<file path="config.mk">
export PLATFORM = ihp-sg13g2
export DESIGN_NAME = seg_disp_arb
export DESIGN_NICKNAME = d
export VERILOG_FILES = /design/src/rtl/seg_disp_arb.sv
export SDC_FILE = /design/constraint.sdc
export NUM_CORES = 1
export LEC_CHECK = 0
export BUFFER_PORTS_ARGS = -buffer_cell sg13g2_buf_1
export CAP_MARGIN = 20
export CELL_PAD_IN_SITES_DETAIL_PLACEMENT = 0
export CELL_PAD_IN_SITES_GLOBAL_PLACEMENT = 1
export CORE_MARGIN = 20
export CORE_UTILIZATION = 30
export CTS_BUF_LIST = sg13g2_buf_8 sg13g2_buf_16
export CTS_CLUSTER_DIAMETER = 50
export DETAILED_ROUTE_END_ITERATION = 16
export GPL_TIMING_DRIVEN = 0
export PLACE_DENSITY = 0.7
export SYNTH_ARGS = -nofsm -noshare
export SYNTH_HDL_FRONTEND = slang
export SYNTH_SLANG_ARGS = --single-unit
</file>
<file path="constraint.sdc">
create_clock -name CLK -period 1.4 [get_ports CLK]
set_input_delay 0.28 -clock CLK [delete_from_list [all_inputs] [get_ports CLK]]
set_output_delay 0.28 -clock CLK [all_outputs]
set_load 0.005 [all_outputs]
</file>
<file path="src/rtl/seg_disp_arb.sv">
// seg_disp_arb
// Chooses which of three 8-bit values is shown on the 7-segment display.
// Source 0 is the background value and is shown whenever no overlay is active.
// Sources 1 and 2 are overlays. A request pulse captures the overlay value,
// which is then shown for HOLD ticks of CE.
// Priority is source 2 > source 1 > source 0.
//
// Optional build macro: SEG_ARB_PEND_EN
//   Defined:   a source-1 request blocked by source 2 is parked in a
//              one-entry pending register and acknowledged. The pending
//              entry is shown when source 2 expires.
//   Undefined: the pending register does not exist, and a blocked source-1
//              request is dropped with NACK[0].
//
// State table
//   state | meaning
//   IDLE  | background VAL0 is refreshed into DISP_VAL every cycle
//   HOLD  | an overlay is shown, and cnt counts CE ticks down to expiry

module seg_disp_arb #(
    parameter int unsigned HOLD = 1000,
    parameter int unsigned CW   = 10
) (
    input  logic       CLK,
    input  logic       RST,
    input  logic       CE,
    input  logic [7:0] VAL0,
    input  logic [1:0] REQ,
    input  logic [7:0] VAL1,
    input  logic [7:0] VAL2,
    output logic [7:0] DISP_VAL,
    output logic [1:0] DISP_SRC,
    output logic [1:0] ACK,
    output logic [1:0] NACK,
    output logic       BUSY
);

    localparam logic [0:0]    ST_IDLE = 1'b0;
    localparam logic [0:0]    ST_HOLD = 1'b1;

    localparam logic [CW-1:0] CNT_HOLD = CW'(HOLD);
    localparam logic [CW-1:0] CNT_ONE  = CW'(1);
    localparam logic [CW-1:0] CNT_ZERO = '0;

    localparam logic [1:0]    SRC_BG  = 2'd0;
    localparam logic [1:0]    SRC_OV1 = 2'd1;
    localparam logic [1:0]    SRC_OV2 = 2'd2;

    logic [0:0]    state_q, state_d;
    logic [CW-1:0] cnt_q, cnt_d;
    logic [7:0]    disp_val_q, disp_val_d;
    logic [1:0]    disp_src_q, disp_src_d;
    logic [1:0]    ack_q, ack_d;
    logic [1:0]    nack_q, nack_d;

`ifdef SEG_ARB_PEND_EN
    logic          pend_vld_q, pend_vld_d;
    logic [7:0]    pend_val_q, pend_val_d;
`endif

    logic          in_hold;
    logic          expire;
    logic          blk1;

    // Decode the arbitration conditions used by the next-state logic.
    // The overlay expires when the last CE tick of the hold time arrives.
    // Source 1 is blocked when source 2 wins in the same cycle, or when
    // source 2 is on screen and is not expiring in this cycle.
    always_comb begin
        in_hold = (state_q == ST_HOLD);
        expire  = in_hold && CE && (cnt_q == CNT_ONE);
        blk1    = REQ[0] && (REQ[1] || (in_hold && (disp_src_q == SRC_OV2) && !expire));
    end

    // Next-state logic.
    // A grant takes priority over expiry. Expiry takes priority over the
    // plain countdown.
    always_comb begin
        state_d    = state_q;
        cnt_d      = cnt_q;
        disp_val_d = disp_val_q;
        disp_src_d = disp_src_q;
        ack_d      = 2'b00;
        nack_d     = 2'b00;
`ifdef SEG_ARB_PEND_EN
        pend_vld_d = pend_vld_q;
        pend_val_d = pend_val_q;
`endif

        if (REQ[1]) begin
            // Source 2 always wins. A source 1 overlay on screen is
            // discarded and is not parked in the pending register.
            state_d    = ST_HOLD;
            cnt_d      = CNT_HOLD;
            disp_val_d = VAL2;
            disp_src_d = SRC_OV2;
            ack_d[1]   = 1'b1;
        end else if (REQ[0] && !blk1) begin
            // This grant also supersedes any parked source 1 value.
            // That case only arises when source 2 is expiring.
            state_d    = ST_HOLD;
            cnt_d      = CNT_HOLD;
            disp_val_d = VAL1;
            disp_src_d = SRC_OV1;
            ack_d[0]   = 1'b1;
`ifdef SEG_ARB_PEND_EN
            pend_vld_d = 1'b0;
`endif
        end else if (in_hold) begin
            if (expire) begin
`ifdef SEG_ARB_PEND_EN
                if (pend_vld_q) begin
                    // The parked entry was already acknowledged when it
                    // was stored, so it is shown here without a new ACK.
                    cnt_d      = CNT_HOLD;
                    disp_val_d = pend_val_q;
                    disp_src_d = SRC_OV1;
                    pend_vld_d = 1'b0;
                end else begin
                    state_d    = ST_IDLE;
                    cnt_d      = CNT_ZERO;
                    disp_val_d = VAL0;
                    disp_src_d = SRC_BG;
                end
`else
                state_d    = ST_IDLE;
                cnt_d      = CNT_ZERO;
                disp_val_d = VAL0;
                disp_src_d = SRC_BG;
`endif
            end else if (CE) begin
                cnt_d = cnt_q - CNT_ONE;
            end
        end else begin
            disp_val_d = VAL0;
            disp_src_d = SRC_BG;
        end

        // A blocked source 1 request is parked or dropped. The value
        // stored last replaces any older parked value.
        if (blk1) begin
`ifdef SEG_ARB_PEND_EN
            pend_vld_d = 1'b1;
            pend_val_d = VAL1;
            ack_d[0]   = 1'b1;
`else
            nack_d[0]  = 1'b1;
`endif
        end
    end

    // State and output registers, with synchronous active-high reset.
    always_ff @(posedge CLK) begin
        if (RST) begin
            state_q    <= ST_IDLE;
            cnt_q      <= CNT_ZERO;
            disp_val_q <= 8'd0;
            disp_src_q <= SRC_BG;
            ack_q      <= 2'b00;
            nack_q     <= 2'b00;
        end else begin
            state_q    <= state_d;
            cnt_q      <= cnt_d;
            disp_val_q <= disp_val_d;
            disp_src_q <= disp_src_d;
            ack_q      <= ack_d;
            nack_q     <= nack_d;
        end
    end

`ifdef SEG_ARB_PEND_EN
    // Pending register for a source 1 request that source 2 blocked.
    always_ff @(posedge CLK) begin
        if (RST) begin
            pend_vld_q <= 1'b0;
            pend_val_q <= 8'd0;
        end else begin
            pend_vld_q <= pend_vld_d;
            pend_val_q <= pend_val_d;
        end
    end
`endif

    // Outputs are driven directly from the registers, so they cannot glitch.
    always_comb begin
        DISP_VAL = disp_val_q;
        DISP_SRC = disp_src_q;
        ACK      = ack_q;
        NACK     = nack_q;
        BUSY     = (state_q == ST_HOLD);
    end

endmodule
</file>
==> results of run 1 <==
-- registers in the layout, indices dropped and copies added (netlist names) --
name      cells
ACK           2
BUSY          1
DISP_SRC      2
DISP_VAL      8
NACK          1
cnt_q        10
-- through the flow --
stage	setup TNS, ns	cell area [um2]	total power [W]
2_1_floorplan	0	2580	0.00108
3_3_place_gp	-0.115	2890	0.00114
3_5_place_dp	-0.554	2940	0.00115
4_1_cts	0	3060	0.00159
5_1_grt	0	3070	0.00163
6_report	0	3070	0.00157
-- critical path, delay by kind of cell (launching register included) --
kind	cells	cell delay, ns
AO/OA/AOI/OAI	2	0.24
buffers and inverters	2	0.23
flip-flops	1	0.21
AND/OR/NAND/NOR	3	0.48
-- worst paths after layout --
| check | to | cells after the start |
|---|---|---|
| max | DISP_SRC[0] | 7 |
| min | DISP_VAL[2] | 2 |
| max reg2reg | DISP_SRC[0] | 7 |
| min reg2reg | DISP_VAL[2] | 2 |
-- cell usage after synthesis, types with 2 or more instances --
| cell type | count | area, um2 |
|---|---|---|
| sg13g2_nand4_1 | 3 | 32.7 |
| sg13g2_a21oi_1 | 20 | 181 |
| sg13g2_xor2_1 | 2 | 29.0 |
| sg13g2_dfrbpq_1 | 24 | 1180 |
| sg13g2_nand2b_1 | 2 | 18.1 |
| sg13g2_nor2b_1 | 3 | 27.2 |
| sg13g2_nor3_1 | 4 | 36.3 |
| sg13g2_buf_1 | 8 | 58.1 |
| sg13g2_nand2_1 | 16 | 116 |
| sg13g2_a221oi_1 | 9 | 131 |
| sg13g2_nor4_1 | 2 | 21.8 |
| sg13g2_o21ai_1 | 17 | 154 |
| sg13g2_nor2_1 | 16 | 116 |
| sg13g2_inv_1 | 10 | 54.4 |
| sg13g2_xnor2_1 | 5 | 72.6 |
| sg13g2_or2_1 | 4 | 36.3 |
-- cell type report --
cell class              count  area [um2]
fillers                   533        4700
flip-flops and latches     24        1180
multi-input cells         112        1090
repair buffers             49         359
tie cells                  25         181
clock buffers               5         118
plain buffers              10        83.5
inverters                  10        54.4
-- layer usage --
layer	track usage [%]	vias to the layer above
Metal2	10.6	538
Metal4	0	0
Metal1	-	697
Metal3	7.45	8
Metal5	0	-
-- placed cells by master (no fill, tap or decap), types with 2 or more instances in the layout --
cell type / count
sg13g2_nor2_1: 16
sg13g2_nand2_1: 16
sg13g2_dfrbpq_1: 24
sg13g2_nor4_1: 2
sg13g2_a21oi_1: 19
sg13g2_xnor2_1: 5
sg13g2_buf_8: 5
sg13g2_o21ai_1: 17
sg13g2_nand4_1: 3
sg13g2_nor2b_1: 3
sg13g2_xor2_1: 2
sg13g2_a221oi_1: 9
sg13g2_inv_1: 10
sg13g2_or2_1: 4
sg13g2_buf_2: 4
sg13g2_buf_1: 54
sg13g2_nor3_1: 4
sg13g2_nand2b_1: 2
sg13g2_tiehi: 24
-- logic make-up (layout without fill, tap and decap cells) --
| family | count (synthesis) | count (layout) | share of synthesized area (%) |
|---|---|---|---|
| buffers and inverters | 20 | 74 | 5.63 |
| flip-flops | 24 | 24 | 48.7 |
| AND/OR/NAND/NOR | 58 | 58 | 21.0 |
| other | 2 | 25 | 0.601 |
| XOR/XNOR | 7 | 7 | 4.21 |
| AO/OA/AOI/OAI | 47 | 47 | 19.8 |
-- power breakdown --
group / switching, W / internal [W] / total (W)
registers: 0.0000157 / 0.000971 / 0.000986
logic: 0.0000921 / 0.0000653 / 0.000157
clock network: 0.000163 / 0.000263 / 0.000427
total: 0.000271 / 0.00130 / 0.00157
==> summary by stage, run 1 <==
Status
The run finished with clean final reports.

Yosys
The main flop type after synthesis is sg13g2_dfrbpq_1. The sequential share of the synthesized area is roughly half. For this run, the number of Yosys warnings is 1. The post-synthesis cell area is roughly 2400 um2. Counting every instance in the synthesized netlist gives approximately 160. The number of distinct library cells after synthesis is 29. After synthesis the netlist holds a flip-flop and latch count of 24. The average instance area after synthesis is around 15 um2.

Final layout
The final instance count without filler cells is approximately 240. The synthesis-to-finish area growth is 27.0%. 0 antenna diodes ended up in the layout. The number of nets at the end of the flow is between 200 and 300.

Once layout is complete, the utilization of the core stands at about two fifths. The share of cells above drive strength 1 is under 10%.

Detailed routing
The antenna violation net count after detailed routing is 0. The detailed-route DRC error count is 0. The routed length on Metal4 is roughly 30 um. Dividing the detail-routed wire length by the instance count gives between 20 and 25 um.

The detailed router put a total of approximately 2.8 mm of wire on Metal2. The detailed router used layers up to and including Metal4. The number of vias per cell after detailed routing is between 5 and 6. The via total after detailed routing is about 1200. For this run, the detailed router's first-pass iteration total came to 4.

Wires add up to between 5 and 6 mm. In the detailed route, the total length drawn on Metal3 is 2.40 mm. The violation count after the first detailed-routing iteration is 57.

Timing
At the pin with the least slew margin, the transition time is 0.202 ns. Setup repair after global routing left no endpoint under its margin. The number of max-fanout violations in the final report is 0. The count of final setup violators is 0.

The worst slew margin relative to its limit is 91.9%. The smallest hold slack is roughly 0.30 ns. The max-slew violation total from the final report was 0. The worst-case clock skew is approximately 0.0022 ns. The share of the clock period used by the worst path is approximately 92%. The highest attainable clock frequency is 0.778 GHz. The number of hold violations in the final report is 0.

For the finished layout, the period the worst path requires is between 1 and 1.5 ns. The minimum setup slack in the final design is 0.115 ns.

Global route
The total congestion overflow is 0. The overall routing resource usage is 4.42%. Entering global routing, the biggest net connects 9 pins. The first global-routing pass estimated just over 8 mm of wire. The initial antenna violation count is 0.

The number of global-route vias before repair is 1314.

Setup path
Among all stages on the critical path, the largest delay is contributed by sg13g2_dfrbpq_1. Traced cell by cell, the critical path runs through nor4_2 -> and2_2 -> nand4_1 -> a21oi_2 -> buf_2 -> buf_2 -> a21o_1. The source of the worst register-to-register timing path is cnt_q[4]. The delay of the slowest critical-path stage is ~0.21 ns.

The startpoint of the worst setup timing path is cnt_q[4]. The kind of critical path is reg -> reg. The most frequent cell on the critical path is sg13g2_buf_2. The worst setup path is launched from a flip-flop. The reg2reg setup slack is ~0.11 ns. The largest fanout on the critical path is 8.

At the worst endpoint, the required time is about 1.4 ns. The type of destination of the critical path is a flip-flop. The arrival time reported for the critical path endpoint is ~1.3 ns.

Placed design
Including well taps, the total number of placed cells is 230. The wire-length estimate of the detail-placed layout is roughly 4.3 mm. The placement-stage worst setup slack is -0.147 ns. The count of input and output buffers is 42. The congestion estimate from routability-driven global placement came to 0.518.

CTS
The TritonCTS buffer count is 5. The buffer count from post-CTS setup fixing is 0. The H-tree depth is 2. CTS saw 24 sinks. TritonCTS built the clock tree. Clock latency on the worst-skew pair, taken at its later pin, is about 0.14 ns. No sink is reached through more buffers than the 2 on the longest clock path. The clock transition at the register clock pins on the worst setup and hold paths after CTS is ~0.030 ns. The hold buffer count at CTS is 0.

The root buffer cell is sg13g2_buf_8. The total of cells resized after clock tree synthesis is 0.

Die
The floorplan has 23 rows. Once the floorplan was initialized, standard cells occupied 31.1% of the core. The die covers ~17000 um2. The x dimension of the die is ~130 um.

The die height is around 130 um. The number of well taps is 0. During I/O placement, the number of pins put on the boundary was 44. The floorplan core area is between 7000 and 8000 um2.

Flow run
The tool flagged a number of max-cap violations equal to 0.

Min path
The worst hold path belongs to the class reg -> reg. The startpoint identified for the worst hold timing path is DISP_VAL[2].

Pwr
The static power due to leakage is just under 300 nW. The worst-case IR drop observed on VDD is 4.07 mV. Power spread over the standard cell area amounts to between 500 and 600 nW/um2.
Power figures use the tool's default switching activity.
==> run 2, diff against run 1 <==
Settings changed: ABC_AREA from default to 1, BUFFER_PORTS_ARGS -buffer_cell sg13g2_buf_1 to default, DONT_BUFFER_PORTS from default to 1, MAX_ROUTING_LAYER from default to Metal4, PLACE_DENSITY 0.7 to 0.62.
==> run 2 against run 1 <==
Power increased by 1.8%. Count of clock-buffer cells in the layout did not move. Non-clock buffer count shrank 38. Die area grew 9.3%. First-iteration DRC count fell by 7.0%. Sequential cell count did not move. Via count fell by 1.0%. Setup slack got worse by 0.0091 ns. Combinational power rose by 11%.
==> summary by stage, run 2 <==
Final layout
The synthesis-to-finish area growth is 15.2%. The final instance count without filler cells is 240. The number of nets at the end of the flow is 271. The post-route netlist has between 20% and 30% of its cells at a drive strength greater than 1. The most common library cell in the layout ignoring fill and taps is sg13g2_nand2_1. The fill cell instance count of the final layout is 599. The repair_antennas step left the layout with diodes totalling 0.

The library cells used most frequently in the layout, excluding fill and tap cells, are sg13g2_nand2_1, sg13g2_tiehi, sg13g2_dfrbpq_1, sg13g2_inv_1, sg13g2_nand2_2. The register with the most flip-flops in the layout has 10 of them. At the end of the flow the core is filled with cells to a little over a third.

The register with the highest flop count is cnt_q.

Detailed routing
The routed length on Metal4 is 2 um. Using the TritonRoute via totals, the vias-per-cell ratio works out to around 5. In this run the remaining antenna-violating nets after routing total 0. The detailed router placed 1230 vias in this run. The iteration count of the initial detailed-routing pass is 4. Wires add up to roughly 5.6 mm. The violation count after the first detailed-routing iteration is 53. Wire segments on Metal3 add up to about 2.6 mm in the final route. The detailed-route DRC error count is 0. The Metal2 wire length is approximately 3.0 mm. The average wire per standard cell is ~23 um.

Setup path
Along the worst path, the maximum fanout reaches 8. The cell that appears most often on the critical path is sg13g2_nor2_2. The arrival time reported for the critical path endpoint is 1.32 ns. Traced cell by cell, the critical path runs through nor2_2 -> nand2_2 -> nor2_2 -> nand2_2 -> nand3_1 -> buf_4 -> buf_8 -> a21oi_2 -> buf_8 -> buf_4 -> nand3_1 -> nand2_1 -> nor2_2.

The type of destination of the critical path is a flip-flop. The startpoint type of the worst setup path is a flip-flop. For this run, the slowest stage of the critical path takes ~0.2 ns. The setup path with the least slack is of type reg -> reg. For the worst setup path, the data required time is about 1.4 ns. The cell type of the slowest stage on the worst timing path is sg13g2_dfrbpq_2.

Yosys
The count of state elements after synthesis is 24. The mux share of post-synthesis cell area is 0%. The basic-gate share of the synthesized area counting and, or, nand and nor cells is 38.2%. In this run the cell area of the synthesized design comes to 2740 um2. The share of the synthesized area in compound gates (AO/OA/AOI/OAI) is approximately 6.6%. The most area-hungry cell type in the Yosys netlist is sg13g2_dfrbpq_1. The commonest cells after synthesis are sg13g2_nand2_1, sg13g2_dfrbpq_1, sg13g2_inv_1. After Yosys synthesis, XOR and XNOR cells account for between 1.5 and 2% of the synthesized area. The main flop type after synthesis is sg13g2_dfrbpq_1. The dominant combinational cell family by area after synthesis is simple AND/OR/NAND/NOR gates.

After synthesis, the cell types taking the most area are sg13g2_dfrbpq_1, sg13g2_nand2_1, sg13g2_nand2_2. The share of the Yosys chip area taken by registers is a little over two fifths. Synthesis produced 200 cells. The area share of the largest cell type after synthesis is approximately 43%. The average instance area after synthesis is 13.7 um2.

The Yosys warning count is 1. The number of distinct library cells after synthesis is 25. By instance count, the leading cell after synthesis is sg13g2_nand2_1.

Die
Row generation in the floorplan step produced 24 rows. The area of the die is between 15000 and 20000 um2. The die height is 136 um. Once the floorplan was initialized, standard cells occupied approximately a third of the core. For this floorplan the total number of well-tap instances is 0. The floorplan core area is between 8000 and 9000 um2.

In this run the horizontal extent of the chip is roughly 140 um. The number of top-level design ports is 44.

Timing
The number of hold violations in the final report is 0. Measured against its own limit, the worst slew margin works out to roughly 90%. The worst path meets setup with between 0.1 and 0.15 ns of slack. Setup repair after global routing left no endpoint under its margin. The max-slew violation total from the final report is 0. The highest attainable clock frequency is slightly below 0.8 GHz. For the final routed database, the setup TNS stands at 0 ns. The post-route minimum period is about 1.3 ns. The worst-case clock skew is ~0.0032 ns. Setup violations remaining at the end of the flow were counted as 0.

The number of max-fanout violations in the final report is 0. The smallest hold slack is just under 0.2 ns. The share of the clock period used by the worst path is roughly 92%. The slew at the pin closest to its max-slew limit is ~0.24 ns.

Global route
The number of global-route vias before repair is around 1400. The initial antenna violation count came to 0. Global routing used 6.26% of the available tracks. The first global-routing pass estimated approximately 8.9 mm of wire. Entering global routing, the biggest net connects 9 pins.

The total congestion overflow is 0.

CTS
The number of clock buffers added by TritonCTS is 5. After clock tree synthesis, the clock-pin slew on the worst setup and hold paths is around 0.030 ns. The hold buffer count at CTS is 0.

The CTS tree is done. The clock sink count is 24. The longest clock path from root to sink contains 2 buffers. The H-tree depth is 2. The clock reaches the later pin of the worst-skew pair after between 0.1 and 0.15 ns.

The root buffer cell is sg13g2_buf_8.

Placed design
The placement-stage worst setup slack is -0.249 ns. The post-detailed-placement half-perimeter wirelength is roughly 4.7 mm. The count of input and output buffers is 0. Routability-driven placement finished with a final weighted congestion of 0.659. The number of cells after detailed placement is between 200 and 250.

Status
The run finished with clean final reports.

Pwr
The power density of the placed cells is approximately 500 nW/um2. Summed over all cells, the static leakage comes to 348 nW. VDD sags by at most about 14 mV.

Flow run
The count of maximum capacitance violations is 0.

Min path
The class of the tightest hold or removal check is in -> reg.
-- run 2: what timing repair did --
action,CTS,global route
gates resized for setup,6,7
pin swaps,1,2
cloned,0,0
setup buffers,1,2
endpoints found under the hold margin,0,0
setup endpoints to repair,17,13
-- run 2: worst paths after layout --
kind / slack (ns) / to / from / depth (start not counted)
setup reg to reg: 0.11 / DISP_VAL[0] / cnt_q[6] / 13
hold / removal: 0.20 / NACK[0] / RST / 1
hold reg to reg: 0.31 / cnt_q[1] / cnt_q[1] / 2
setup / recovery: 0.11 / DISP_VAL[0] / cnt_q[6] / 13
-- run 2: worst max-delay path, delay by kind of cell, from the launching register on --
family	cells	cell delay (ns)
buffers and inverters	4	0.38
flip-flops	1	0.20
AO/OA/AOI/OAI	1	0.09
AND/OR/NAND/NOR	8	0.50
-- run 2: final cells by class --
| class | count | area, um2 | area share [%] |
|---|---|---|---|
| Inverter | 28 | 169 | 5.34 |
| Tie cell | 25 | 181 | 5.74 |
| Sequential cell | 24 | 1180 | 37.4 |
| Multi-Input combinational cell | 137 | 1280 | 40.4 |
| Timing Repair Buffer | 12 | 122 | 3.85 |
| Clock buffer | 5 | 118 | 3.73 |
| Buffer | 9 | 112 | 3.56 |
-- run 2: power breakdown --
group / internal, W / switching, W
registers: 0.000972 / 0.0000213
logic: 0.0000733 / 0.000102
clock network: 0.000263 / 0.000167
-- run 2: metal layers --
layer	share of wire (%)	vias to the layer above	global-route usage [%]
Metal4	0.036	0	0
Metal5	0	-	-
Metal2	54	524	10.9
Metal1	-	704	-
Metal3	46	2	7.45
-- run 2: cell families (layout without fill, tap and decap cells) --
family          after synthesis  in the layout
compound gates               19             19
xor+xnor                      3              3
buf+inv                      37             54
flops                        24             24
other cells                   2             25
simple gates                115            115
-- run 2: metrics by stage --
| stage | power [W] | area [um2] |
|---|---|---|
| floorplan | 0.00113 | 2910 |
| global placement | 0.00116 | 2910 |
| detailed placement | 0.00117 | 2980 |
| CTS | 0.00161 | 3120 |
| global route | 0.00167 | 3160 |
| finish | 0.00160 | 3160 |
